Note: the PDK is modified. The flow below ran on ASAP7 with modified .lib files, in which the cells' delays, pin capacitances and power were randomly rescaled. The results are therefore not those of the original ASAP7. The other PDK files (.lef, .gds, wire RC) are unchanged.

==> config.mk <==
export PLATFORM = asap7
export DESIGN_NAME = spike_encoder_flat
export DESIGN_NICKNAME = d
export VERILOG_FILES = /design/src/rtl/spike_encoder_if.sv /design/src/rtl/spike_encoder.sv /design/src/flat_wrapper.sv
export SDC_FILE = /design/constraint.sdc
export NUM_CORES = 1
export LEC_CHECK = 0
export BC_NLDM_LIB_FILES = /design/modified/asap7sc7p5t_AO_RVT_FF_nldm_211120.lib /design/modified/asap7sc7p5t_INVBUF_RVT_FF_nldm_220122.lib /design/modified/asap7sc7p5t_OA_RVT_FF_nldm_211120.lib /design/modified/asap7sc7p5t_SIMPLE_RVT_FF_nldm_211120.lib /design/modified/asap7sc7p5t_SEQ_RVT_FF_nldm_220123.lib
export CORE_UTILIZATION = 50
export CORNER = BC
export CTS_CLUSTER_SIZE = 8
export DETAILED_ROUTE_END_ITERATION = 16
export DONT_BUFFER_PORTS = 1
export PLACE_DENSITY = 0.68
export SYNTH_ARGS = -nofsm -noshare
export SYNTH_HDL_FRONTEND = slang
export SYNTH_SLANG_ARGS = --single-unit
==> constraint.sdc <==
# times in ps, capacitances in fF
create_clock -name clk -period 1160 [get_ports clk]
set_clock_uncertainty 20 [all_clocks]
set_input_delay 174 -clock clk [delete_from_list [all_inputs] [get_ports clk]]
set_output_delay 174 -clock clk [all_outputs]
set_load 5 [all_outputs]
==> src/rtl/spike_encoder_if.sv <==
// rtl/spike_encoder_if.sv - pixel stream valid/ready handshake into spike_encoder
interface spike_encoder_if #(
  parameter int PIX_BITS = 8
);
  logic                pix_valid;
  logic [PIX_BITS-1:0] pix_data;
  logic                pix_ready;

  modport master (output pix_valid, output pix_data, input  pix_ready);
  modport slave  (input  pix_valid, input  pix_data, output pix_ready);
endinterface

==> src/rtl/spike_encoder.sv <==
// rtl/spike_encoder.sv - latency-coded spike encoder: a 16-pixel volley becomes per-channel spike times
// Optional SPIKE_ENCODER_DBUF_EN: accept the next volley's pixels while the current volley runs.
module spike_encoder #(
  parameter int NUM_SPIKES  = 16,
  parameter int PIX_BITS    = 8,
  parameter int LOG_TP      = 3,
  parameter int TIME_PERIOD = 24,
  parameter int LOG_T       = 4
) (
  input  logic                               clk,
  input  logic                               rst,
  spike_encoder_if.slave                     pix,
  input  logic [PIX_BITS-1:0]                threshold,
  output logic [LOG_T:0]                     time_val,
  output logic [NUM_SPIKES*(LOG_TP+1)-1:0]   spike_times,
  output logic                               volley_start,
  output logic                               volley_done,
  output logic                               busy
);
  localparam int ENTRY_W   = LOG_TP + 1;
  localparam int WCNT_W    = (NUM_SPIKES > 1) ? $clog2(NUM_SPIKES) : 1;
  localparam int LAST_CH_I = NUM_SPIKES - 1;
  localparam int TP_LAST_I = TIME_PERIOD - 1;
  localparam int ONE_I     = 1;

  localparam logic [WCNT_W-1:0]  LAST_CH  = LAST_CH_I[WCNT_W-1:0];
  localparam logic [WCNT_W-1:0]  WCNT_ONE = ONE_I[WCNT_W-1:0];
  localparam logic [LOG_T:0]     TP_LAST  = TP_LAST_I[LOG_T:0];
  localparam logic [LOG_T:0]     T_ONE    = ONE_I[LOG_T:0];
  localparam logic [ENTRY_W-1:0] NO_SPIKE = '1;

  typedef enum logic {LOAD, RUN} state_t;

  state_t                          state, state_next;
  logic [LOG_T:0]                  time_next;
  logic                            load_volley;
  logic                            idle_volley;

  logic [ENTRY_W-1:0]              shadow [NUM_SPIKES];
  logic [NUM_SPIKES*ENTRY_W-1:0]   shadow_flat;
  logic [WCNT_W-1:0]               wr_cnt;
  logic                            shadow_full;
  logic                            rdy_en;
  logic                            ready;
  logic                            accept;
  logic [PIX_BITS-1:0]             pix_inv;
  logic [ENTRY_W-1:0]              enc_entry;

  // rdy_en keeps pix_ready low until the first edge after reset is released
`ifdef SPIKE_ENCODER_DBUF_EN
  assign ready = rdy_en && !shadow_full;
`else
  assign ready = rdy_en && !shadow_full && !busy;
`endif

  assign pix.pix_ready = ready;
  assign accept        = pix.pix_valid && ready;

  // 2**PIX_BITS-1 - pix is the bitwise inverse; its top LOG_TP bits are the spike time
  assign pix_inv = ~pix.pix_data;

  always_comb begin
    enc_entry = NO_SPIKE;
    if (pix.pix_data >= threshold) begin
      enc_entry = {1'b0, pix_inv[PIX_BITS-1 -: LOG_TP]};
    end
  end

  always_ff @(posedge clk or posedge rst) begin
    if (rst) begin
      wr_cnt      <= '0;
      shadow_full <= 1'b0;
      rdy_en      <= 1'b0;
      for (int i = 0; i < NUM_SPIKES; i++) begin
        shadow[i] <= NO_SPIKE;
      end
    end else begin
      rdy_en <= 1'b1;
      if (load_volley) begin
        shadow_full <= 1'b0;
      end else if (accept && (wr_cnt == LAST_CH)) begin
        shadow_full <= 1'b1;
      end
      if (accept) begin
        shadow[wr_cnt] <= enc_entry;
        wr_cnt         <= (wr_cnt == LAST_CH) ? '0 : wr_cnt + WCNT_ONE;
      end
    end
  end

  always_comb begin
    shadow_flat = '0;
    for (int i = 0; i < NUM_SPIKES; i++) begin
      shadow_flat[i*ENTRY_W +: ENTRY_W] = shadow[i];
    end
  end

  always_ff @(posedge clk or posedge rst) begin
    if (rst) begin
      state <= LOAD;
    end else begin
      state <= state_next;
    end
  end

  // LOAD parks time_val at the last slot so the downstream layer stays cleared
  always_comb begin
    state_next  = state;
    time_next   = time_val;
    load_volley = 1'b0;
    idle_volley = 1'b0;
    case (state)
      LOAD: begin
        time_next = TP_LAST;
        if (shadow_full) begin
          load_volley = 1'b1;
          time_next   = '0;
          state_next  = RUN;
        end
      end
      RUN: begin
        if (time_val == TP_LAST) begin
          if (shadow_full) begin
            load_volley = 1'b1;
            time_next   = '0;
          end else begin
            idle_volley = 1'b1;
            time_next   = TP_LAST;
            state_next  = LOAD;
          end
        end else begin
          time_next = time_val + T_ONE;
        end
      end
      default: begin
        state_next = LOAD;
        time_next  = TP_LAST;
      end
    endcase
  end

  always_ff @(posedge clk or posedge rst) begin
    if (rst) begin
      time_val    <= TP_LAST;
      spike_times <= '1;
    end else begin
      time_val <= time_next;
      if (load_volley) begin
        spike_times <= shadow_flat;
      end else if (idle_volley) begin
        spike_times <= '1;
      end
    end
  end

  assign busy         = (state == RUN);
  assign volley_start = busy && (time_val == '0);
  assign volley_done  = busy && (time_val == TP_LAST);

endmodule

==> src/flat_wrapper.sv <==
// flat-port wrapper written by rule: the top's interface ports become plain ports
module spike_encoder_flat 
#(
  parameter int NUM_SPIKES  = 16,
  parameter int PIX_BITS    = 8,
  parameter int LOG_TP      = 3,
  parameter int TIME_PERIOD = 24,
  parameter int LOG_T       = 4
)
  (clk, rst, threshold, time_val, spike_times, volley_start, volley_done, busy, pix_pix_valid, pix_pix_data, pix_pix_ready);
  spike_encoder_if #(.PIX_BITS(PIX_BITS)) pix_i ();
  input  logic clk;
  input  logic rst;
  input  logic [PIX_BITS-1:0] threshold;
  output logic [LOG_T:0] time_val;
  output logic [NUM_SPIKES*(LOG_TP+1)-1:0] spike_times;
  output logic volley_start;
  output logic volley_done;
  output logic busy;
  input wire logic [$bits(pix_i.pix_valid)-1:0] pix_pix_valid;
  input wire logic [$bits(pix_i.pix_data)-1:0] pix_pix_data;
  output wire logic [$bits(pix_i.pix_ready)-1:0] pix_pix_ready;
  assign pix_i.pix_valid = pix_pix_valid;
  assign pix_i.pix_data = pix_pix_data;
  assign pix_pix_ready = pix_i.pix_ready;
  spike_encoder #(.NUM_SPIKES(NUM_SPIKES), .PIX_BITS(PIX_BITS), .LOG_TP(LOG_TP), .TIME_PERIOD(TIME_PERIOD), .LOG_T(LOG_T)) u_core (.clk(clk), .rst(rst), .pix(pix_i), .threshold(threshold), .time_val(time_val), .spike_times(spike_times), .volley_start(volley_start), .volley_done(volley_done), .busy(busy));
endmodule
==> asap7_excerpts/config.mk <==
# Some lines of asap7/config.mk
# The design's config.mk overrides what is set with ?=.
export DONT_USE_CELLS          = *x1p*_ASAP7* *xp*_ASAP7*
export DONT_USE_CELLS          += SDF* ICG*
export MIN_ROUTING_LAYER       ?= M2
export MIN_CLK_ROUTING_LAYER   ?= M4
export MAX_ROUTING_LAYER       ?= M7
==> asap7_excerpts/tech.lef <==
# Some lines of asap7/lef/asap7_tech_1x_201209.lef
LAYER M2
  TYPE ROUTING ;
  DIRECTION HORIZONTAL ;
  WIDTH 0.018 ;
  PITCH 0.045 0.036 ;
END M2
LAYER M3
  TYPE ROUTING ;
  DIRECTION VERTICAL ;
  PITCH 0.036 ;
  WIDTH 0.018 ;
END M3
LAYER M4
  TYPE ROUTING ;
  DIRECTION HORIZONTAL ;
  PITCH 0.048 ;
  WIDTH 0.024 ;
END M4
LAYER M5
  TYPE ROUTING ;
  DIRECTION VERTICAL ;
  PITCH 0.048 ;
  WIDTH 0.024 ;
END M5
LAYER M6
  TYPE ROUTING ;
  DIRECTION HORIZONTAL ;
  PITCH 0.064 ;
  WIDTH 0.032 ;
END M6
LAYER M7
  TYPE ROUTING ;
  DIRECTION VERTICAL ;
  PITCH 0.064 ;
  WIDTH 0.032 ;
  TYPE ROUTING ;
  DIRECTION VERTICAL ;
END M7
# Some lines of asap7/lef/asap7sc7p5t_28_R_1x_220121a.lef
SITE asap7sc7p5t
  CLASS CORE ;
  SIZE 0.054 BY 0.270 ;
END asap7sc7p5t
==> asap7_excerpts/setRC.tcl <==
# Some lines of asap7/setRC.tcl
# kohm/um and fF/um, for estimates until the routed wires are extracted.
set_layer_rc -layer M2 -resistance 4.62311E-02 -capacitance 1.84542E-01
set_layer_rc -layer M3 -resistance 3.63251E-02 -capacitance 1.53955E-01
set_layer_rc -layer M4 -resistance 2.03083E-02 -capacitance 1.89434E-01
set_layer_rc -layer M5 -resistance 1.93005E-02 -capacitance 1.71593E-01
set_layer_rc -layer M6 -resistance 1.18619E-02 -capacitance 1.76146E-01
set_layer_rc -layer M7 -resistance 1.25311E-02 -capacitance 1.47030E-01
set_wire_rc -signal -resistance 3.23151E-02 -capacitance 1.73323E-01
set_wire_rc -clock -resistance 5.13971E-02 -capacitance 1.44549E-01
==> asap7_excerpts/modified/cells.lib <==
/* modified .lib (not the original values) */
/* An excerpt, not the whole library; the values are the modified ones that the flow read. Cells:
   for some kinds of gate, the type with the most instances after synthesis of the first run. Some
   cells of the worst setup path after layout of the first run are included. Some of that path's
   arcs have their delay table, with only the index points near the path's slews and loads. Of an
   arc's conditions, only those that set its delay on the path are kept. Further tables are
   examples, with their first few index points only. Units and nominal conditions, the same in each
   file, are given once. Other cells, attributes and tables are omitted. */
/* /design/modified/asap7sc7p5t_AO_RVT_FF_nldm_211120.lib (modified) */
library (asap7sc7p5t_AO_RVT_FF_nldm_211120) {
  delay_model : table_lookup;
  capacitive_load_unit (1,ff);
  leakage_power_unit : "1pW";
  time_unit : "1ps";
  voltage_unit : "1V";
  nom_voltage : 0.77;
  lu_table_template (delay_template_7x7_x1) {
    variable_1 : input_net_transition;
    variable_2 : total_output_net_capacitance;
  }
  power_lut_template (power_template_7x7_x1) {
    variable_1 : input_transition_time;
    variable_2 : total_output_net_capacitance;
  }
  cell (AOI22x1_ASAP7_75t_R) {
    area : 0.1458;
    leakage_power () {
      value : 215.957;
    }
    pin (Y) {
      direction : output;
      function : "(!A1 * !B1) + (!A1 * !B2) + (!A2 * !B1) + (!A2 * !B2)";
      max_capacitance : 46.08;
      timing () {
        related_pin : "A1";
        timing_sense : negative_unate;
        timing_type : combinational;
        cell_rise (delay_template_7x7_x1) {
          index_1 ("5, 10");
          index_2 ("0.72, 1.44");
          values ( \
            "7.86386, 9.53348", \
            "9.20946, 10.871" \
          );
        }
      }
      internal_power () {
        related_pin : "B2";
        when : "(!A1 * !A2 * B1)";
        rise_power (power_template_7x7_x1) {
          index_1 ("5, 10, 20");
          index_2 ("0.72, 1.44, 2.88");
          values ( \
            "0.69928, 0.708163, 0.717055", \
            "0.68525, 0.694387, 0.704602", \
            "0.676169, 0.680784, 0.691964" \
          );
        }
      }
    }
    pin (A1) {
      direction : input;
      capacitance : 1.15095;
    }
    pin (A2) {
      direction : input;
      capacitance : 1.28156;
    }
    pin (B1) {
      direction : input;
      capacitance : 1.05906;
    }
    pin (B2) {
      direction : input;
      capacitance : 1.19862;
    }
  }
}
/* /design/modified/asap7sc7p5t_INVBUF_RVT_FF_nldm_220122.lib (modified) */
library (asap7sc7p5t_INVBUF_RVT_FF_nldm_211120) {
  lu_table_template (delay_template_7x7_x1) {
    variable_1 : input_net_transition;
    variable_2 : total_output_net_capacitance;
  }
  cell (BUFx2_ASAP7_75t_R) {
    area : 0.0729;
    leakage_power () {
      value : 155.692;
    }
    pin (Y) {
      direction : output;
      function : "A";
      max_capacitance : 92.16;
    }
    pin (A) {
      direction : input;
      capacitance : 0.652057;
    }
  }
  cell (BUFx3_ASAP7_75t_R) {
    area : 0.08748;
    pin (Y) {
      direction : output;
      function : "A";
      max_capacitance : 92.16;
      timing () {
        related_pin : "A";
        timing_sense : positive_unate;
        timing_type : combinational;
        cell_fall (delay_template_7x7_x1) {
          index_1 ("40, 80, 160");
          index_2 ("46.08, 92.16");
          values ( \
            "45.2063, 73.0287", \
            "50.6607, 78.3884", \
            "58.1175, 85.8889" \
          );
        }
      }
    }
    pin (A) {
      direction : input;
      capacitance : 0.78367;
    }
  }
  cell (INVx1_ASAP7_75t_R) {
    area : 0.04374;
    leakage_power () {
      value : 48.272;
    }
    pin (Y) {
      direction : output;
      function : "!A";
      max_capacitance : 46.08;
      timing () {
        related_pin : "A";
        timing_sense : negative_unate;
        timing_type : combinational;
        cell_rise (delay_template_7x7_x1) {
          index_1 ("5, 10, 20");
          index_2 ("0.72, 1.44, 2.88");
          values ( \
            "5.97175, 8.24243, 12.6888", \
            "7.67116, 10.176, 14.6023", \
            "10.0762, 13.4033, 18.6462" \
          );
        }
      }
    }
    pin (A) {
      direction : input;
      capacitance : 0.875156;
    }
  }
}
/* /design/modified/asap7sc7p5t_OA_RVT_FF_nldm_211120.lib (modified) */
library (asap7sc7p5t_OA_RVT_FF_nldm_211120) {
  lu_table_template (delay_template_7x7_x1) {
    variable_1 : input_net_transition;
    variable_2 : total_output_net_capacitance;
  }
  cell (OA211x2_ASAP7_75t_R) {
    area : 0.11664;
    pin (Y) {
      direction : output;
      function : "(A1 * B * C) + (A2 * B * C)";
      max_capacitance : 92.16;
      timing () {
        related_pin : "C";
        timing_sense : positive_unate;
        timing_type : combinational;
        when : "(A1 * A2 * B)";
        cell_fall (delay_template_7x7_x1) {
          index_1 ("5, 10, 20");
          index_2 ("1.44, 2.88, 5.76");
          values ( \
            "33.3868, 36.9592, 42.6349", \
            "35.2648, 38.8536, 44.5451", \
            "39.3001, 42.8949, 48.5678" \
          );
        }
      }
    }
    pin (A1) {
      direction : input;
      capacitance : 0.746809;
    }
    pin (A2) {
      direction : input;
      capacitance : 0.787178;
    }
    pin (B) {
      direction : input;
      capacitance : 0.603083;
    }
    pin (C) {
      direction : input;
      capacitance : 0.61722;
    }
  }
  cell (OA22x2_ASAP7_75t_R) {
    area : 0.1458;
    pin (Y) {
      direction : output;
      function : "(A1 * B1) + (A1 * B2) + (A2 * B1) + (A2 * B2)";
      max_capacitance : 92.16;
      timing () {
        related_pin : "B2";
        timing_sense : positive_unate;
        timing_type : combinational;
        when : "(A1 * A2 * !B1)";
        cell_fall (delay_template_7x7_x1) {
          index_1 ("10, 20");
          index_2 ("1.44, 2.88");
          values ( \
            "24.8822, 27.9739", \
            "28.7909, 31.8646" \
          );
        }
      }
    }
    pin (A1) {
      direction : input;
      capacitance : 0.842923;
    }
    pin (A2) {
      direction : input;
      capacitance : 0.896436;
    }
    pin (B1) {
      direction : input;
      capacitance : 0.77722;
    }
    pin (B2) {
      direction : input;
      capacitance : 0.853124;
    }
  }
  cell (OAI21x1_ASAP7_75t_R) {
    area : 0.11664;
    leakage_power () {
      value : 93.4061;
    }
    pin (Y) {
      direction : output;
      function : "(!A1 * !A2) + (!B)";
      max_capacitance : 46.08;
      timing () {
        related_pin : "A1";
        timing_sense : negative_unate;
        timing_type : combinational;
        cell_rise (delay_template_7x7_x1) {
          index_1 ("40, 80, 160");
          index_2 ("0.72, 1.44");
          values ( \
            "18.5216, 22.2535", \
            "24.4804, 29.3057", \
            "33.6229, 39.6953" \
          );
        }
      }
    }
    pin (A1) {
      direction : input;
      capacitance : 1.71011;
    }
    pin (A2) {
      direction : input;
      capacitance : 1.48891;
    }
    pin (B) {
      direction : input;
      capacitance : 1.90287;
    }
  }
}
/* /design/modified/asap7sc7p5t_SIMPLE_RVT_FF_nldm_211120.lib (modified) */
library (asap7sc7p5t_SIMPLE_RVT_FF_nldm_250407) {
  lu_table_template (delay_template_7x7) {
    variable_1 : input_net_transition;
    variable_2 : total_output_net_capacitance;
  }
  power_lut_template (power_template_7x7) {
    variable_1 : input_transition_time;
    variable_2 : total_output_net_capacitance;
  }
  cell (AND2x2_ASAP7_75t_R) {
    area : 0.08748;
    cell_leakage_power : 107.84;
    leakage_power () {
      value : 107.84;
    }
    pin (Y) {
      direction : output;
      function : "(A * B)";
      max_capacitance : 92.16;
      timing () {
        related_pin : "A";
        timing_sense : positive_unate;
        timing_type : combinational;
        cell_rise (delay_template_7x7) {
          index_1 ("5, 10");
          index_2 ("1.44, 2.88");
          values ( \
            "15.3928, 18.0285", \
            "16.4202, 19.0534" \
          );
        }
      }
      internal_power () {
        related_pin : "B";
        rise_power (power_template_7x7) {
          index_1 ("5, 10, 20");
          index_2 ("1.44, 2.88");
          values ( \
            "0.704518, 0.728045", \
            "0.693865, 0.71443", \
            "0.680459, 0.693178" \
          );
        }
      }
    }
    pin (A) {
      direction : input;
      capacitance : 0.689943;
    }
    pin (B) {
      direction : input;
      capacitance : 0.703953;
    }
  }
  cell (NAND2x1_ASAP7_75t_R) {
    area : 0.08748;
    cell_leakage_power : 76.6739;
    leakage_power () {
      value : 76.6739;
    }
    pin (Y) {
      direction : output;
      function : "(!A) + (!B)";
      max_capacitance : 46.08;
      timing () {
        related_pin : "A";
        timing_sense : negative_unate;
        timing_type : combinational;
        cell_rise (delay_template_7x7) {
          index_1 ("5, 10, 20");
          index_2 ("0.72, 1.44");
          values ( \
            "5.19581, 6.53732", \
            "6.29397, 7.64349", \
            "8.23718, 9.8429" \
          );
        }
      }
    }
    pin (A) {
      direction : input;
      capacitance : 1.42425;
    }
    pin (B) {
      direction : input;
      capacitance : 1.42633;
    }
  }
  cell (NOR2x1_ASAP7_75t_R) {
    area : 0.08748;
    cell_leakage_power : 43.5793;
    leakage_power () {
      value : 43.5793;
    }
    pin (Y) {
      direction : output;
      function : "(!A * !B)";
      max_capacitance : 46.08;
      timing () {
        related_pin : "A";
        timing_sense : negative_unate;
        timing_type : combinational;
        cell_rise (delay_template_7x7) {
          index_1 ("5, 10");
          index_2 ("0.72, 1.44, 2.88");
          values ( \
            "5.01103, 6.40619, 9.13493", \
            "5.91112, 7.35081, 10.0932" \
          );
        }
      }
    }
    pin (A) {
      direction : input;
      capacitance : 1.03497;
    }
    pin (B) {
      direction : input;
      capacitance : 1.04898;
    }
  }
  cell (OR3x1_ASAP7_75t_R) {
    area : 0.08748;
    pin (Y) {
      direction : output;
      function : "(A) + (B) + (C)";
      max_capacitance : 46.08;
      timing () {
        related_pin : "B";
        timing_sense : positive_unate;
        timing_type : combinational;
        cell_fall (delay_template_7x7) {
          index_1 ("10, 20");
          index_2 ("0.72, 1.44");
          values ( \
            "21.694, 24.4309", \
            "24.048, 26.7826" \
          );
        }
      }
    }
    pin (A) {
      direction : input;
      capacitance : 0.77136;
    }
    pin (B) {
      direction : input;
      capacitance : 0.723561;
    }
    pin (C) {
      direction : input;
      capacitance : 0.762596;
    }
  }
  cell (OR4x1_ASAP7_75t_R) {
    area : 0.10206;
    cell_leakage_power : 131.117;
    leakage_power () {
      value : 131.117;
    }
    pin (Y) {
      direction : output;
      function : "(A) + (B) + (C) + (D)";
      max_capacitance : 46.08;
    }
    pin (A) {
      direction : input;
      capacitance : 0.775177;
    }
    pin (B) {
      direction : input;
      capacitance : 0.724101;
    }
    pin (C) {
      direction : input;
      capacitance : 0.722554;
    }
    pin (D) {
      direction : input;
      capacitance : 0.743923;
    }
  }
  cell (TIEHIx1_ASAP7_75t_R) {
    area : 0.04374;
    cell_leakage_power : 0.812955;
    leakage_power () {
      value : 0.812955;
    }
    pin (H) {
      direction : output;
      function : "1";
    }
  }
  cell (XNOR2x2_ASAP7_75t_R) {
    area : 0.16038;
    cell_leakage_power : 165.171;
    leakage_power () {
      value : 165.171;
    }
    pin (Y) {
      direction : output;
      function : "(A * B) + (!A * !B)";
      max_capacitance : 92.16;
      timing () {
        related_pin : "A";
        timing_sense : non_unate;
        timing_type : combinational;
        cell_rise (delay_template_7x7) {
          index_1 ("5, 10, 20");
          index_2 ("1.44, 2.88");
          values ( \
            "15.1368, 16.792", \
            "15.9802, 17.6394", \
            "17.4564, 19.1134" \
          );
        }
      }
    }
    pin (A) {
      direction : input;
      capacitance : 1.21211;
    }
    pin (B) {
      direction : input;
      capacitance : 1.13606;
    }
  }
}
/* /design/modified/asap7sc7p5t_SEQ_RVT_FF_nldm_220123.lib (modified) */
library (asap7sc7p5t_SEQ_RVT_FF_nldm_220123) {
  lu_table_template (delay_template_7x7) {
    variable_1 : input_net_transition;
    variable_2 : total_output_net_capacitance;
  }
  power_lut_template (passive_power_template_7x1) {
    variable_1 : input_transition_time;
  }
  cell (DFFASRHQNx1_ASAP7_75t_R) {
    area : 0.37908;
    leakage_power () {
      value : 181.137;
    }
    pin (QN) {
      direction : output;
      function : "IQN";
      max_capacitance : 46.08;
      timing () {
        related_pin : "CLK";
        timing_sense : non_unate;
        timing_type : rising_edge;
        cell_rise (delay_template_7x7) {
          index_1 ("5, 10, 20");
          index_2 ("0.72, 1.44, 2.88");
          values ( \
            "24.0135, 26.3093, 30.0985", \
            "24.9984, 27.3007, 31.0917", \
            "26.7584, 29.061, 32.8517" \
          );
        }
      }
    }
    pin (CLK) {
      direction : input;
      capacitance : 0.513215;
      internal_power () {
        when : "(!D * !RESETN * !SETN * !QN)";
        rise_power (passive_power_template_7x1) {
          index_1 ("5, 10");
          values ( \
            "0.411435, 0.405482" \
          );
        }
      }
    }
    pin (D) {
      direction : input;
      capacitance : 0.635898;
    }
    pin (RESETN) {
      direction : input;
      capacitance : 0.818967;
    }
    pin (SETN) {
      direction : input;
      capacitance : 1.18775;
    }
    ff (IQN,IQNN) {
      clear : "!SETN";
      clocked_on : "CLK";
      next_state : "!D";
      preset : "!RESETN";
    }
  }
}
The following results are with the modified .lib, not the original.
# --- Word-level counts from Yosys, hierarchy flattened ---
# Cells that the tools add are included.
totals:
  reg_bits: 140
op_classes:
  eq_ne: 2
  add_sub_neg: 2
  bitwise_logic: 3
  mux: 20
  magnitude_cmp: 3
  n_reduce_logical: 12
ops:
  columns: ["operator", "count"]
  rows:
  - ["$mux 64", 2]
  - ["$bwmux 64", 1]
  - ["$demux 4 s4", 1]
  - ["$mux 4", 3]
  - ["$mux 5", 2]
  - ["$pmux 5 s2", 1]
  - ["$ge 8x8->1", 1]
  - ["$mux 1", 8]
  - ["$not 8->8", 1]
  - ["$logic_and 1x1->1", 7]
  - ["$add 5x1->5 const B", 1]
  - ["$eq 5x5->1 const B", 1]
  - ["$ge 5x5->1 const B", 1]
  - ["$logic_not 5->1", 1]
  - ["$lt 5x1->1 const B", 1]
  - ["$not 4->5", 1]
  - ["$add 4x1->4 const B", 1]
  - ["$eq 4x4->1 const B", 1]
  - ["$pmux 1 s2", 2]
  - ["$reduce_bool 2->1", 2]
  - ["$logic_not 1->1", 2]
  - ["$not 1->1", 1]

# --- Longest topological paths before layout ---
# Gate-level depths: netlist of the first run.
logic_depth:
  ltp_word: 7
  depth_mapped: 8

# --- Worst setup path before layout of the first run ---
# Ideal clock, no wire load.
synth_path:
  kind: "input -> register"
  start: "in pix_pix_data[5]"
  end: "reg u_core.shadow[47] (netlist bit)"
  slack_ps: 814.2
  setup_ps: 10.1
  arrival_ps: 315.7
  stages: 8
  required_time_ps: 1129.9
  path_cell_list: "BUFx6f -> OA22x2 -> OA211x2 -> OR3x1 -> AO21x2 -> BUFx12f -> BUFx12f -> OAI21x1"
synth_via:
  elab_chain_cells: 3
synth_rtl:
  columns: ["item", "line", "rtl"]
  rows:
  - ["start, declared", "flat_wrapper.sv:21", "input wire logic [$bits(pix_i.pix_data)-1:0] pix_pix_data;"]
  - ["$ge 8x8->1", "spike_encoder.sv:64", "if (pix.pix_data >= threshold) begin"]
  - ["$mux 4", "spike_encoder.sv:64", null]
  - ["$bwmux 64", "spike_encoder.sv:85", "shadow[wr_cnt] <= enc_entry;"]
  - ["end signal, assigned by index", "spike_encoder.sv:85", null]
  - ["end, declared", "spike_encoder.sv:39", "logic [ENTRY_W-1:0] shadow [NUM_SPIKES];"]
# Every way passes these cells.
# A chain may end at the register's enable or synchronous reset.

# --- Worst setup path after layout of the first run ---
layout_path:
  start: "in pix_pix_data[5]"
  end: "reg u_core.shadow[23] (netlist bit)"
# Same word-level chain as after synthesis.

# --- The excerpt's cells in the synthesized netlist of the first run ---
synth_cells_by_type:
  columns: ["cell_type", "count", "total_area_um2"]
  rows:
  - ["DFFASRHQNx1", 140, 53.071]
  - ["AOI22x1", 112, 16.330]
  - ["INVx1", 86, 3.762]
  - ["AND2x2", 44, 3.849]
  - ["BUFx2", 19, 1.385]
  - ["NAND2x1", 12, 1.050]
  - ["OAI21x1", 10, 1.166]
  - ["XNOR2x2", 8, 1.283]
  - ["BUFx3", 7, 0.612]
  - ["OR4x1", 6, 0.612]
  - ["OA211x2", 4, 0.467]
  - ["NOR2x1", 3, 0.262]
  - ["OR3x1", 3, 0.262]
  - ["OA22x2", 1, 0.146]
  - ["TIEHIx1", 1, 0.044]
  - ["other types (17)", 91, 9.871]
  - ["all cells", 547, 94.172]

# --- Cell delays on the worst setup path of the routed design of the first run ---
# Extracted parasitics: loads include the wires, and delays are computed at the effective capacitance, not at the whole load.
layout_path_start:
  kind: "input -> register"
  port_arrival_ps: 174.0
layout_path_arcs:
  columns: ["cell_type", "arc", "edges", "input_wire_delay_ps", "input_slew_ps", "fanout", "load_fF", "arc_delay_ps", "t_out_ps"]
  rows:
  - ["OA22x2", "B2 -> Y", "fall -> fall", 5.3, 16.7, 1, 0.71, 25.9, 205.2]
  - ["OA211x2", "C -> Y", "fall -> fall", 0.1, 8.3, 1, 0.85, 33.1, 238.4]
  - ["OR3x1", "B -> Y", "fall -> fall", 0.1, 11.8, 1, 0.74, 22.2, 260.6]
  - ["AO21x2", "B -> Y", "fall -> fall", 0.1, 9.1, 20, 28.40, 41.7, 302.4]
  - ["BUFx3", "A -> Y", "fall -> fall", 7.0, 74.7, 45, 63.59, 41.6, 351.0]
  - ["OAI21x1", "A1 -> Y", "fall -> rise", 34.3, 137.7, 1, 0.69, 30.8, 416.1]
layout_path_end:
  arrival_ps: 416.1
  required_time_ps: 1174.8
  slack_ps: 758.7

The following results are with the modified .lib, not the original.
==> impl_metrics.py, run 1 <==
metrics = {
    "run_status": {
        "outcome": "completed",
    },
    "cts": {
        "cts_resized": 0,
        "cts_tree": "done",
        "cts_made_buffers": 17,
        "clk_path_buf_depth": 2,
        "clk_latency_ps": 50,
        "cts_max_level": 4,
        "cts_setup_buffers": 0,
        "hold_buffers": 0,
        "path_clk_slew_ps": 9,
        "cts.sinks": 140,
        "clockRootBuffer": "BUFx4",
    },
    "placed_design": {
        "place_area_um2": 99.2,
        "dp_slack_ps": 734,
        "dp.cells": 750,
        "gp_congestion": 0.566,
        "dp_hpwl_um": 1170,
        "port_buffers": 0,
    },
    "synth": {
        "synth_seq_area_share_pct": 56.4,
        "synthArstFlopShare_pct": 100,
        "yosysWarnings": 1,
        "synth_area_leaders": "DFFASRHQNx1 56%, AOI22x1 17%, AND2x2 4.1%, INVx1 4.0%, AND3x1 3.1%",
        "yosys.area.top_type": "DFFASRHQNx1",
        "synth.cell_area_um2": 94.2,
        "synth_top_cells_by_count": "140 x DFFASRHQNx1, 112 x AOI22x1, 86 x INVx1",
        "synth_top_cell_area_share_pct": 56.4,
        "synth_most_common_cell": "DFFASRHQNx1",
        "yosysUniqueCellTypes": 32,
        "ys_seq_elements": 140,
        "syn_inst": 547,
        "ys.flop_type": "DFFASRHQNx1",
        "syn-mean-instance-area_um2": 0.172,
    },
    "pwr": {
        "vdd_drop_max_uv": 1990,
        "total_power_mw": 0.956,
        "p_per_area_mw_per_mm2": 9130,
        "p_leak_nw": 67.4,
    },
    "global_route": {
        "grt_pass1_vias": 5287,
        "grt_use_total_pct": 8.69,
        "grt-ovfl-total": 0,
        "grt_max_degree": 86,
        "grt_pass1_wl_um": 2770,
    },
    "floorplan": {
        "start_util_pct": 51.1,
        "design.core.area_um2": 184,
        "die_y_um": 15.7,
        "rows": 50,
        "die-area_um2": 247,
        "io_pins": 92,
        "die_x_um": 15.7,
    },
    "routing": {
        "wl_m2_um": 627,
        "routed-wl-m4_um": 175,
        "drtIter0Drc": 215,
        "drtAntennaViolNets": 0,
        "drt-vias-per-instance": 7.33,
        "wl_per_cell_um": 2.19,
        "wl_um": 1710,
        "dr.pass1.iters": 4,
        "route.detailed.drc": 0,
        "num_vias": 5721,
        "wl_m3_um": 841,
    },
    "finish": {
        "final_util_pct": 56.8,
        "stdcell_area_um2": 105,
        "drive_gt1_share_pct": 15.6,
        "antennaDiodeCount": 0,
        "syn_to_final_growth_pct": 11.2,
        "nNetsFinal": 688,
        "fin_cells": 781,
    },
    "worst_hold_path": {
        "hp-class": "flip-flop to flip-flop",
    },
    "critical_path": {
        "worstSetupStartpointType": "primary input",
        "end_kind": "flip-flop",
        "cpMaxStageDelayCell": "AO21x2",
        "required_ps": 1175,
        "crit_chain": "OA22x2 > OA211x2 > OR3x1 > AO21x2 > BUFx3 > OAI21x1",
        "r2r_slack_ps": 828,
        "crit_path_max_incr_delay_ps": 42,
        "crit_fanout": 45,
        "crit_arrival_ps": 416,
        "crit_type": "primary input to flip-flop",
    },
    "timing": {
        "rsz0062_at_grt": "false",
        "fin_setup_tns_ps": 0,
        "fmax_ghz": 2.49,
        "max-slew-margin-rel_pct": 35.8,
        "tightest_slew_ps": 206,
        "period_needed_ps": 401,
        "hold_violations": 0,
        "final-max-slew-violation-count": 0,
        "setup_viol": 0,
        "fin_hold_ws_ps": 3.45,
        "layout_setup_ws_ps": 759,
        "min_period_over_period_pct": 34.6,
    },
    "flow_run": {
        "drv_cap": 0,
    },
}
-- logic make-up (layout without fill, tap and decap cells) --
family / after synthesis / in the layout / synth area share [%]
AND/OR/NAND/NOR: 118 / 118 / 11.3
AO/OA/AOI/OAI: 152 / 152 / 22.2
other: 1 / 141 / 0.0464
XOR/XNOR: 8 / 8 / 1.36
flip-flops: 140 / 140 / 56.4
buffers and inverters: 128 / 122 / 8.75
-- routing by layer --
metal / track usage [%] / up-vias / part of all wire (%)
M1: - / 1976 / -
M2: 20.8 / 3288 / 37
M3: 16.5 / 382 / 49
M4: 2.83 / 73 / 10
M5: 2.97 / 2 / 3.7
M6: 0 / 0 / 0
M7: 0 / - / 0
-- critical path: cells and delay by family --
| kind | cells | cell delay (ps) |
|---|---|---|
| compound gates | 4 | 132 |
| buf+inv | 1 | 42 |
| simple gates | 1 | 22 |
-- sequential cells by signal, summed over array words and instances, names as in the netlist --
signal and count:
u_core.time_val 5, u_core.shadow 64, u_core.wr_cnt 4, u_core.shadow_full 1, u_core.rdy_en 1, u_core.spike_times 64
u_core.busy 1
-- report_power, final --
part / internal, mW / leakage, nW / switching, mW / total [mW]
Sequential: 0.368 / 16.7 / 0.0784 / 0.446
Clock: 0.190 / 8.98 / 0.0713 / 0.261
Combinational: 0.0872 / 41.7 / 0.161 / 0.248
Total: 0.645 / 67.4 / 0.310 / 0.956
-- area by class of cell --
type / instances / area (µm²)
Clock buffer: 28 / 5.28
Sequential cell: 140 / 53.1
Fill cell: 911 / 79.7
Tie cell: 141 / 6.17
Timing Repair Buffer: 4 / 0.408
Tap cell: 100 / 2.92
Clock inverter: 3 / 0.175
Inverter: 87 / 3.85
Multi-Input combinational cell: 278 / 32.8
-- final timing paths --
check | end | from | cells after the start
worst max-delay path | u_core.shadow[23]$_DFFE_PP1P_ | pix_pix_data[5] | 6
worst min-delay path | u_core.spike_times[1]$_DFFE_PP1P_ | u_core.shadow[61]$_DFFE_PP1P_ | 1
worst max register to register | u_core.spike_times[0]$_DFFE_PP1P_ | u_core.time_val[0]$_DFF_PP1_ | 7
worst min register to register | u_core.spike_times[1]$_DFFE_PP1P_ | u_core.shadow[61]$_DFFE_PP1P_ | 1
max in group asynchronous | u_core.spike_times[54]$_DFFE_PP1P_ | rst | 2
min in group asynchronous | u_core.wr_cnt[3]$_DFFE_PP0P_ | rst | 1
-- placed cells by master (no fill, tap or decap), types with 8 or more instances in the layout --
cell type,instances
OAI21x1,10
BUFx10,16
NAND2x1,12
AND3x1,33
AOI21x1,9
AOI22x1,112
TIEHIx1,141
INVx1,85
XNOR2x2,8
DFFASRHQNx1,140
AND2x2,44
Note: power is estimated with default switching activity, not from simulation.
==> run 2, diff against run 1 <==
ABC_AREA = 1   (was not set)
clock period = 390 ps   (was 1160 ps; I/O delays follow)
The following results are with the modified .lib, not the original.
==> impl_metrics.py, run 2 <==
metrics = {
    "cts": {
        "clockRootBuffer": "BUFx4",
        "cts.sinks": 140,
        "path_clk_slew_ps": 9,
        "clk_latency_ps": 50,
        "cts_max_level": 4,
        "cts_tree": "done",
        "hold_buffers": 0,
        "cts_made_buffers": 17,
        "clk_path_buf_depth": 2,
        "cts_setup_buffers": 0,
        "cts_resized": 0,
    },
    "pwr": {
        "share_comb_of_total_power_pct": 30.4,
        "switching_share_pct": 33.8,
        "p_leak_nw": 72.0,
        "power.internal_mw": 1.93,
        "switching_power_mw": 0.987,
        "total_power_mw": 2.92,
        "power.share.sequential_pct": 41.6,
        "p_per_area_mw_per_mm2": 25800,
        "vdd_drop_max_uv": 6770,
        "pwr-share-clk_pct": 28.0,
    },
    "floorplan": {
        "die_y_um": 16.2,
        "die_x_um": 16.2,
        "io_pins": 92,
        "die-area_um2": 261,
        "design.core.area_um2": 198,
        "rows": 52,
        "start_util_pct": 50.7,
    },
    "timing": {
        "layout_setup_ws_ps": 145,
        "period_needed_ps": 245,
        "rsz0062_at_grt": "false",
        "min_period_over_period_pct": 62.9,
        "fmax_ghz": 4.08,
        "fin_setup_tns_ps": 0,
        "hold_violations": 0,
        "final-max-slew-violation-count": 0,
        "max-slew-margin-rel_pct": 40.0,
        "setup_viol": 0,
        "tightest_slew_ps": 192,
    },
    "routing": {
        "routed-wl-m4_um": 151,
        "route.detailed.drc": 0,
        "routed.top_layer": "M5",
        "drt-vias-per-instance": 6.66,
        "wl_um": 1680,
        "wl_m3_um": 826,
        "wl_m2_um": 637,
        "wl_per_cell_um": 1.96,
        "drtIter0Drc": 117,
        "drtAntennaViolNets": 0,
        "dr.pass1.iters": 2,
        "num_vias": 5695,
    },
    "finish": {
        "syn_to_final_growth_pct": 12.7,
        "drive_gt1_share_pct": 19.8,
        "final_cell_mix": "141 x TIEHIx1, 140 x DFFASRHQNx1, 93 x NOR2x1",
        "antennaDiodeCount": 0,
        "final_common_cell": "TIEHIx1",
        "fin_cells": 855,
        "nNetsFinal": 757,
        "final_util_pct": 57.1,
        "reg_top3": "u_core.shadow x64, u_core.spike_times x64, u_core.time_val x5",
    },
    "synth": {
        "yosysUniqueCellTypes": 28,
        "synthArstFlopShare_pct": 100,
        "syn_inst": 595,
        "yosysWarnings": 1,
        "ys.flop_type": "DFFASRHQNx1",
        "syn-mean-instance-area_um2": 0.169,
        "ys_seq_elements": 140,
        "synth_top_cells_by_count": "140 x DFFASRHQNx1, 94 x NOR2x1, 86 x INVx1",
        "synth_seq_area_share_pct": 52.9,
        "synth_most_common_cell": "DFFASRHQNx1",
        "synth.cell_area_um2": 100,
        "synth_top_cell_area_share_pct": 52.9,
        "synth_area_leaders": "DFFASRHQNx1 53%, AOI22x1 9.4%, NOR2x1 8.2%, NOR3x1 7.7%, AND2x2 5.6%",
        "yosys.area.top_type": "DFFASRHQNx1",
    },
    "critical_path": {
        "worstSetupStartpointType": "flip-flop",
        "crit_type": "flip-flop to primary output",
        "reg2regPathDepth": 8,
        "rr_endpoint": "u_core.spike_times[46]$_DFFE_PP1P_",
        "crit_fanout": 3,
        "end_kind": "primary output",
        "required_ps": 312,
        "crit_arrival_ps": 167,
        "rr_startpoint": "u_core.time_val[2]$_DFF_PP1_",
        "crit_path_start": "u_core.time_val[0]$_DFF_PP1_",
        "r2r_slack_ps": 162,
    },
    "run_status": {
        "outcome": "completed",
    },
    "global_route": {
        "grt-ovfl-total": 0,
        "grt_pass1_vias": 5419,
        "grt_pass1_wl_um": 2790,
        "grt_max_degree": 65,
        "grt_use_total_pct": 8.18,
    },
    "worst_hold_path": {
        "whs_endpoint": "u_core.spike_times[26]$_DFFE_PP1P_",
        "holdCritStartpoint": "u_core.shadow[38]$_DFFE_PP1P_",
        "hp-class": "flip-flop to flip-flop",
        "min_path_cells": 1,
    },
    "placed_design": {
        "dp_slack_ps": 157,
        "port_buffers": 0,
        "dp.cells": 823,
        "dp_hpwl_um": 1140,
        "gp_congestion": 0.548,
    },
    "flow_run": {
        "drv_cap": 0,
    },
}
-- run 2: cell count changes in the layout (fill, tap and decap cells not counted), moves of 7 or more --
cell,change
AND3x1,-33
NAND2x2,+17
AOI22x1,-47
NOR2x1,+90
AND2x2,+20
AND4x1,-7
OAI21x1,-10
NOR3x1,+48
-- run 2: power by group through the flow --
stage,Sequential (mW),Combinational [mW],Clock [mW]
finish,1.22,0.888,0.818
global route,1.23,0.926,0.841
CTS,1.22,0.893,0.824
detailed placement,1.23,0.891,0
global placement,1.23,0.879,0
floorplan,1.21,0.923,0
-- run 2: critical path, stage by stage (launching register included) --
cell         delay [ps]
DFFASRHQNx1          33
INVx1                27
NOR2x1               12
AND5x1               43
-- run 2: worst max-delay path by stage --
stage	depth (start not counted)	end	slack (ps)
after global routing	2	volley_start	140
final	3	volley_start	145
after floorplan	1	u_core.shadow[0]$_DFFE_PP1P_	24
after CTS	3	volley_start	144
after global placement	10	u_core.shadow[48]$_DFFE_PP1P_	159
after detailed placement	10	u_core.shadow[44]$_DFFE_PP1P_	157
-- run 2: metrics by stage --
step | instance area, µm² | hold WS (ps)
after floorplan | 107 | 4.53
after global placement | 107 | 5.38
after detailed placement | 107 | 5.10
after CTS | 113 | 2.78
after global routing | 113 | 1.85
final | 113 | 2.68
-- run 2: per-layer routing --
layer	GRT usage, %	up-vias
M5	2.50	0
M1	-	2028
M7	0	-
M4	3.12	63
M2	19.0	3288
M3	15.8	316
M6	0	0
-- run 2: cell type report --
type / instances / area, µm²
clock inverters: 6 / 0.379
fillers: 997 / 84.8
well taps: 104 / 3.03
multi-input cells: 338 / 39.8
inverters: 94 / 4.56
tie cells: 141 / 6.17
repair buffers: 6 / 0.642
flip-flops and latches: 140 / 53.1
clock buffers: 26 / 5.39
-- run 2: cells by family (layout without fill, tap and decap cells) --
family	Yosys count	in the layout	synth area share, %
compound gates	79	79	10.8
simple gates	251	251	27.5
buf+inv	116	132	7.47
xor+xnor	8	8	1.28
other cells	1	141	0.0436
flops	140	140	52.9
==> run 3, diff against run 2 <==
PLACE_DENSITY = 0.7   (was 0.68)
clock period = 200 ps   (was 390 ps; I/O delays follow)
The following results are with the modified .lib, not the original.
==> impl_metrics.py, run 3 (synthesized netlist as in run 2, its figures left out) <==
metrics = {
    "timing": {
        "setup_viol": 0,
        "fin_setup_tns_ps": 0,
        "fin_hold_ws_ps": 2.75,
        "final-max-slew-violation-count": 0,
        "layout_setup_ws_ps": 6.24,
        "rsz0062_at_grt": "false",
        "period_needed_ps": 194,
        "tightest_slew_ps": 79.9,
        "hold_violations": 0,
        "min_period_over_period_pct": 96.9,
        "fmax_ghz": 5.16,
        "max-slew-margin-rel_pct": 75.0,
    },
    "worst_hold_path": {
        "holdCritStartpoint": "u_core.shadow[7]$_DFFE_PP1P_",
        "hp-class": "flip-flop to flip-flop",
        "min_path_cells": 1,
        "whs_endpoint": "u_core.spike_times[59]$_DFFE_PP1P_",
    },
    "placed_design": {
        "place_area_um2": 110,
        "gp_congestion": 0.560,
        "dp_slack_ps": 19.2,
        "port_buffers": 0,
        "dp_hpwl_um": 1220,
    },
    "cts": {
        "clk_latency_ps": 50,
        "clockRootBuffer": "BUFx4",
        "clk_path_buf_depth": 2,
        "cts_tree": "done",
        "cts.sinks": 140,
        "path_clk_slew_ps": 10,
        "cts_max_level": 4,
        "cts_made_buffers": 17,
    },
    "critical_path": {
        "rr_endpoint": "u_core.shadow[17]$_DFFE_PP1P_",
        "crit_arrival_ps": 144,
        "reg2regPathDepth": 9,
        "r2r_slack_ps": 8,
        "rr_startpoint": "u_core.busy$_DFF_PP0_",
        "worstSetupStartpointType": "flip-flop",
        "crit_type": "flip-flop to primary output",
        "required_ps": 150,
        "end_kind": "primary output",
        "crit_fanout": 2,
    },
    "finish": {
        "final_cell_mix": "141 x TIEHIx1, 140 x DFFASRHQNx1, 93 x NOR2x1",
        "nNetsFinal": 799,
        "drive_gt1_share_pct": 24.3,
        "antennaDiodeCount": 0,
        "stdcell_area_um2": 117,
        "final_common_cell": "TIEHIx1",
        "fill_cells": 956,
        "seq_area_um2": 53.1,
        "reg_top3": "u_core.shadow x64, u_core.spike_times x64, u_core.time_val x5",
        "syn_to_final_growth_pct": 16.6,
        "multi_input_area_um2": 40.0,
    },
    "routing": {
        "drtIter0Drc": 93,
        "wl_m2_um": 647,
        "dr.pass1.iters": 3,
        "wl_per_cell_um": 1.95,
        "route.detailed.drc": 0,
        "drt-vias-per-instance": 6.48,
        "wl_um": 1750,
        "drtAntennaViolNets": 0,
        "wl_m3_um": 904,
        "num_vias": 5809,
        "routed-wl-m4_um": 153,
    },
    "pwr": {
        "total_power_mw": 5.87,
        "p_leak_nw": 78.2,
        "vdd_drop_max_uv": 12900,
        "p_per_area_mw_per_mm2": 50200,
    },
    "global_route": {
        "grt_use_total_pct": 8.53,
        "grt_pass1_wl_um": 2900,
        "grt-ovfl-total": 0,
        "grt_max_degree": 35,
        "grt_pass1_vias": 5591,
    },
    "floorplan": {
        "io_pins": 92,
        "die_y_um": 16.2,
        "rows": 52,
        "die_x_um": 16.2,
        "design.core.area_um2": 198,
        "die-area_um2": 261,
        "start_util_pct": 50.7,
    },
    "run_status": {
        "outcome": "completed",
    },
    "flow_run": {
        "drv_cap": 0,
    },
}
-- run 3: changes by cell type in the layout (fill, tap and decap cells not counted), sizes merged --
cell and delta:
INV +3, BUF +39
-- run 3: layout make-up --
class | instances | area share [%]
flip-flops and latches | 140 | 45.3
multi-input cells | 338 | 34.2
tie cells | 141 | 5.27
clock buffers | 23 | 4.37
inverters | 94 | 3.91
repair buffers | 48 | 3.82
well taps | 104 | 2.59
clock inverters | 9 | 0.548
-- run 3: worst max-delay path by stage --
stage,depth (start not counted),start,to,slack (ps)
final,3,u_core.time_val[1]$_DFF_PP1_,volley_start,6
after floorplan,1,rst,u_core.shadow[0]$_DFFE_PP1P_,3
after CTS,3,u_core.busy$_DFF_PP0_,volley_start,0.5
after global placement,9,u_core.time_val[2]$_DFF_PP1_,u_core.spike_times[57]$_DFFE_PP1P_,21
after global routing,5,u_core.time_val[2]$_DFF_PP1_,volley_done,0.07
after detailed placement,9,u_core.time_val[2]$_DFF_PP1_,u_core.spike_times[50]$_DFFE_PP1P_,19
-- run 3: timing repair --
item / 4_1_cts / 5_1_grt
hold buffers: 16 / 1
endpoints found under the setup margin: 1 / 2
hold endpoints to repair: 192 / 1
pin swaps: 1 / 0
setup buffers: 1 / 2
gates resized for setup: 1 / 1
-- run 3: routing by layer --
| metal | part of all wire, % | vias up | global-route usage [%] |
|---|---|---|---|
| M5 | 2.4 | 0 | 2.02 |
| M6 | 0 | 0 | 0 |
| M1 | - | 2112 | - |
| M7 | 0 | - | 0 |
| M3 | 52 | 342 | 17.4 |
| M4 | 8.8 | 55 | 3.09 |
| M2 | 37 | 3300 | 19.3 |
-- run 3: critical path, stage by stage, from the launching register on --
cell         delay [ps]
DFFASRHQNx1          32
INVx1                13
NOR2x1               11
AND5x2               37
-- run 3: power breakdown --
part	internal (mW)	leakage [nW]	switching [mW]
Sequential	2.01	17.1	0.362
Clock	1.13	9.50	0.460
Combinational	0.749	51.6	1.17
-- run 3: through the flow --
| step | std cells | utilization [%] |
|---|---|---|
| 4_1_cts | 894 | 59.0 |
| 5_1_grt | 897 | 59.2 |
| 2_1_floorplan | 735 | - |
| 3_5_place_dp | 845 | 55.4 |
| 3_3_place_gp | 845 | 55.4 |
| 6_report | 897 | 59.2 |
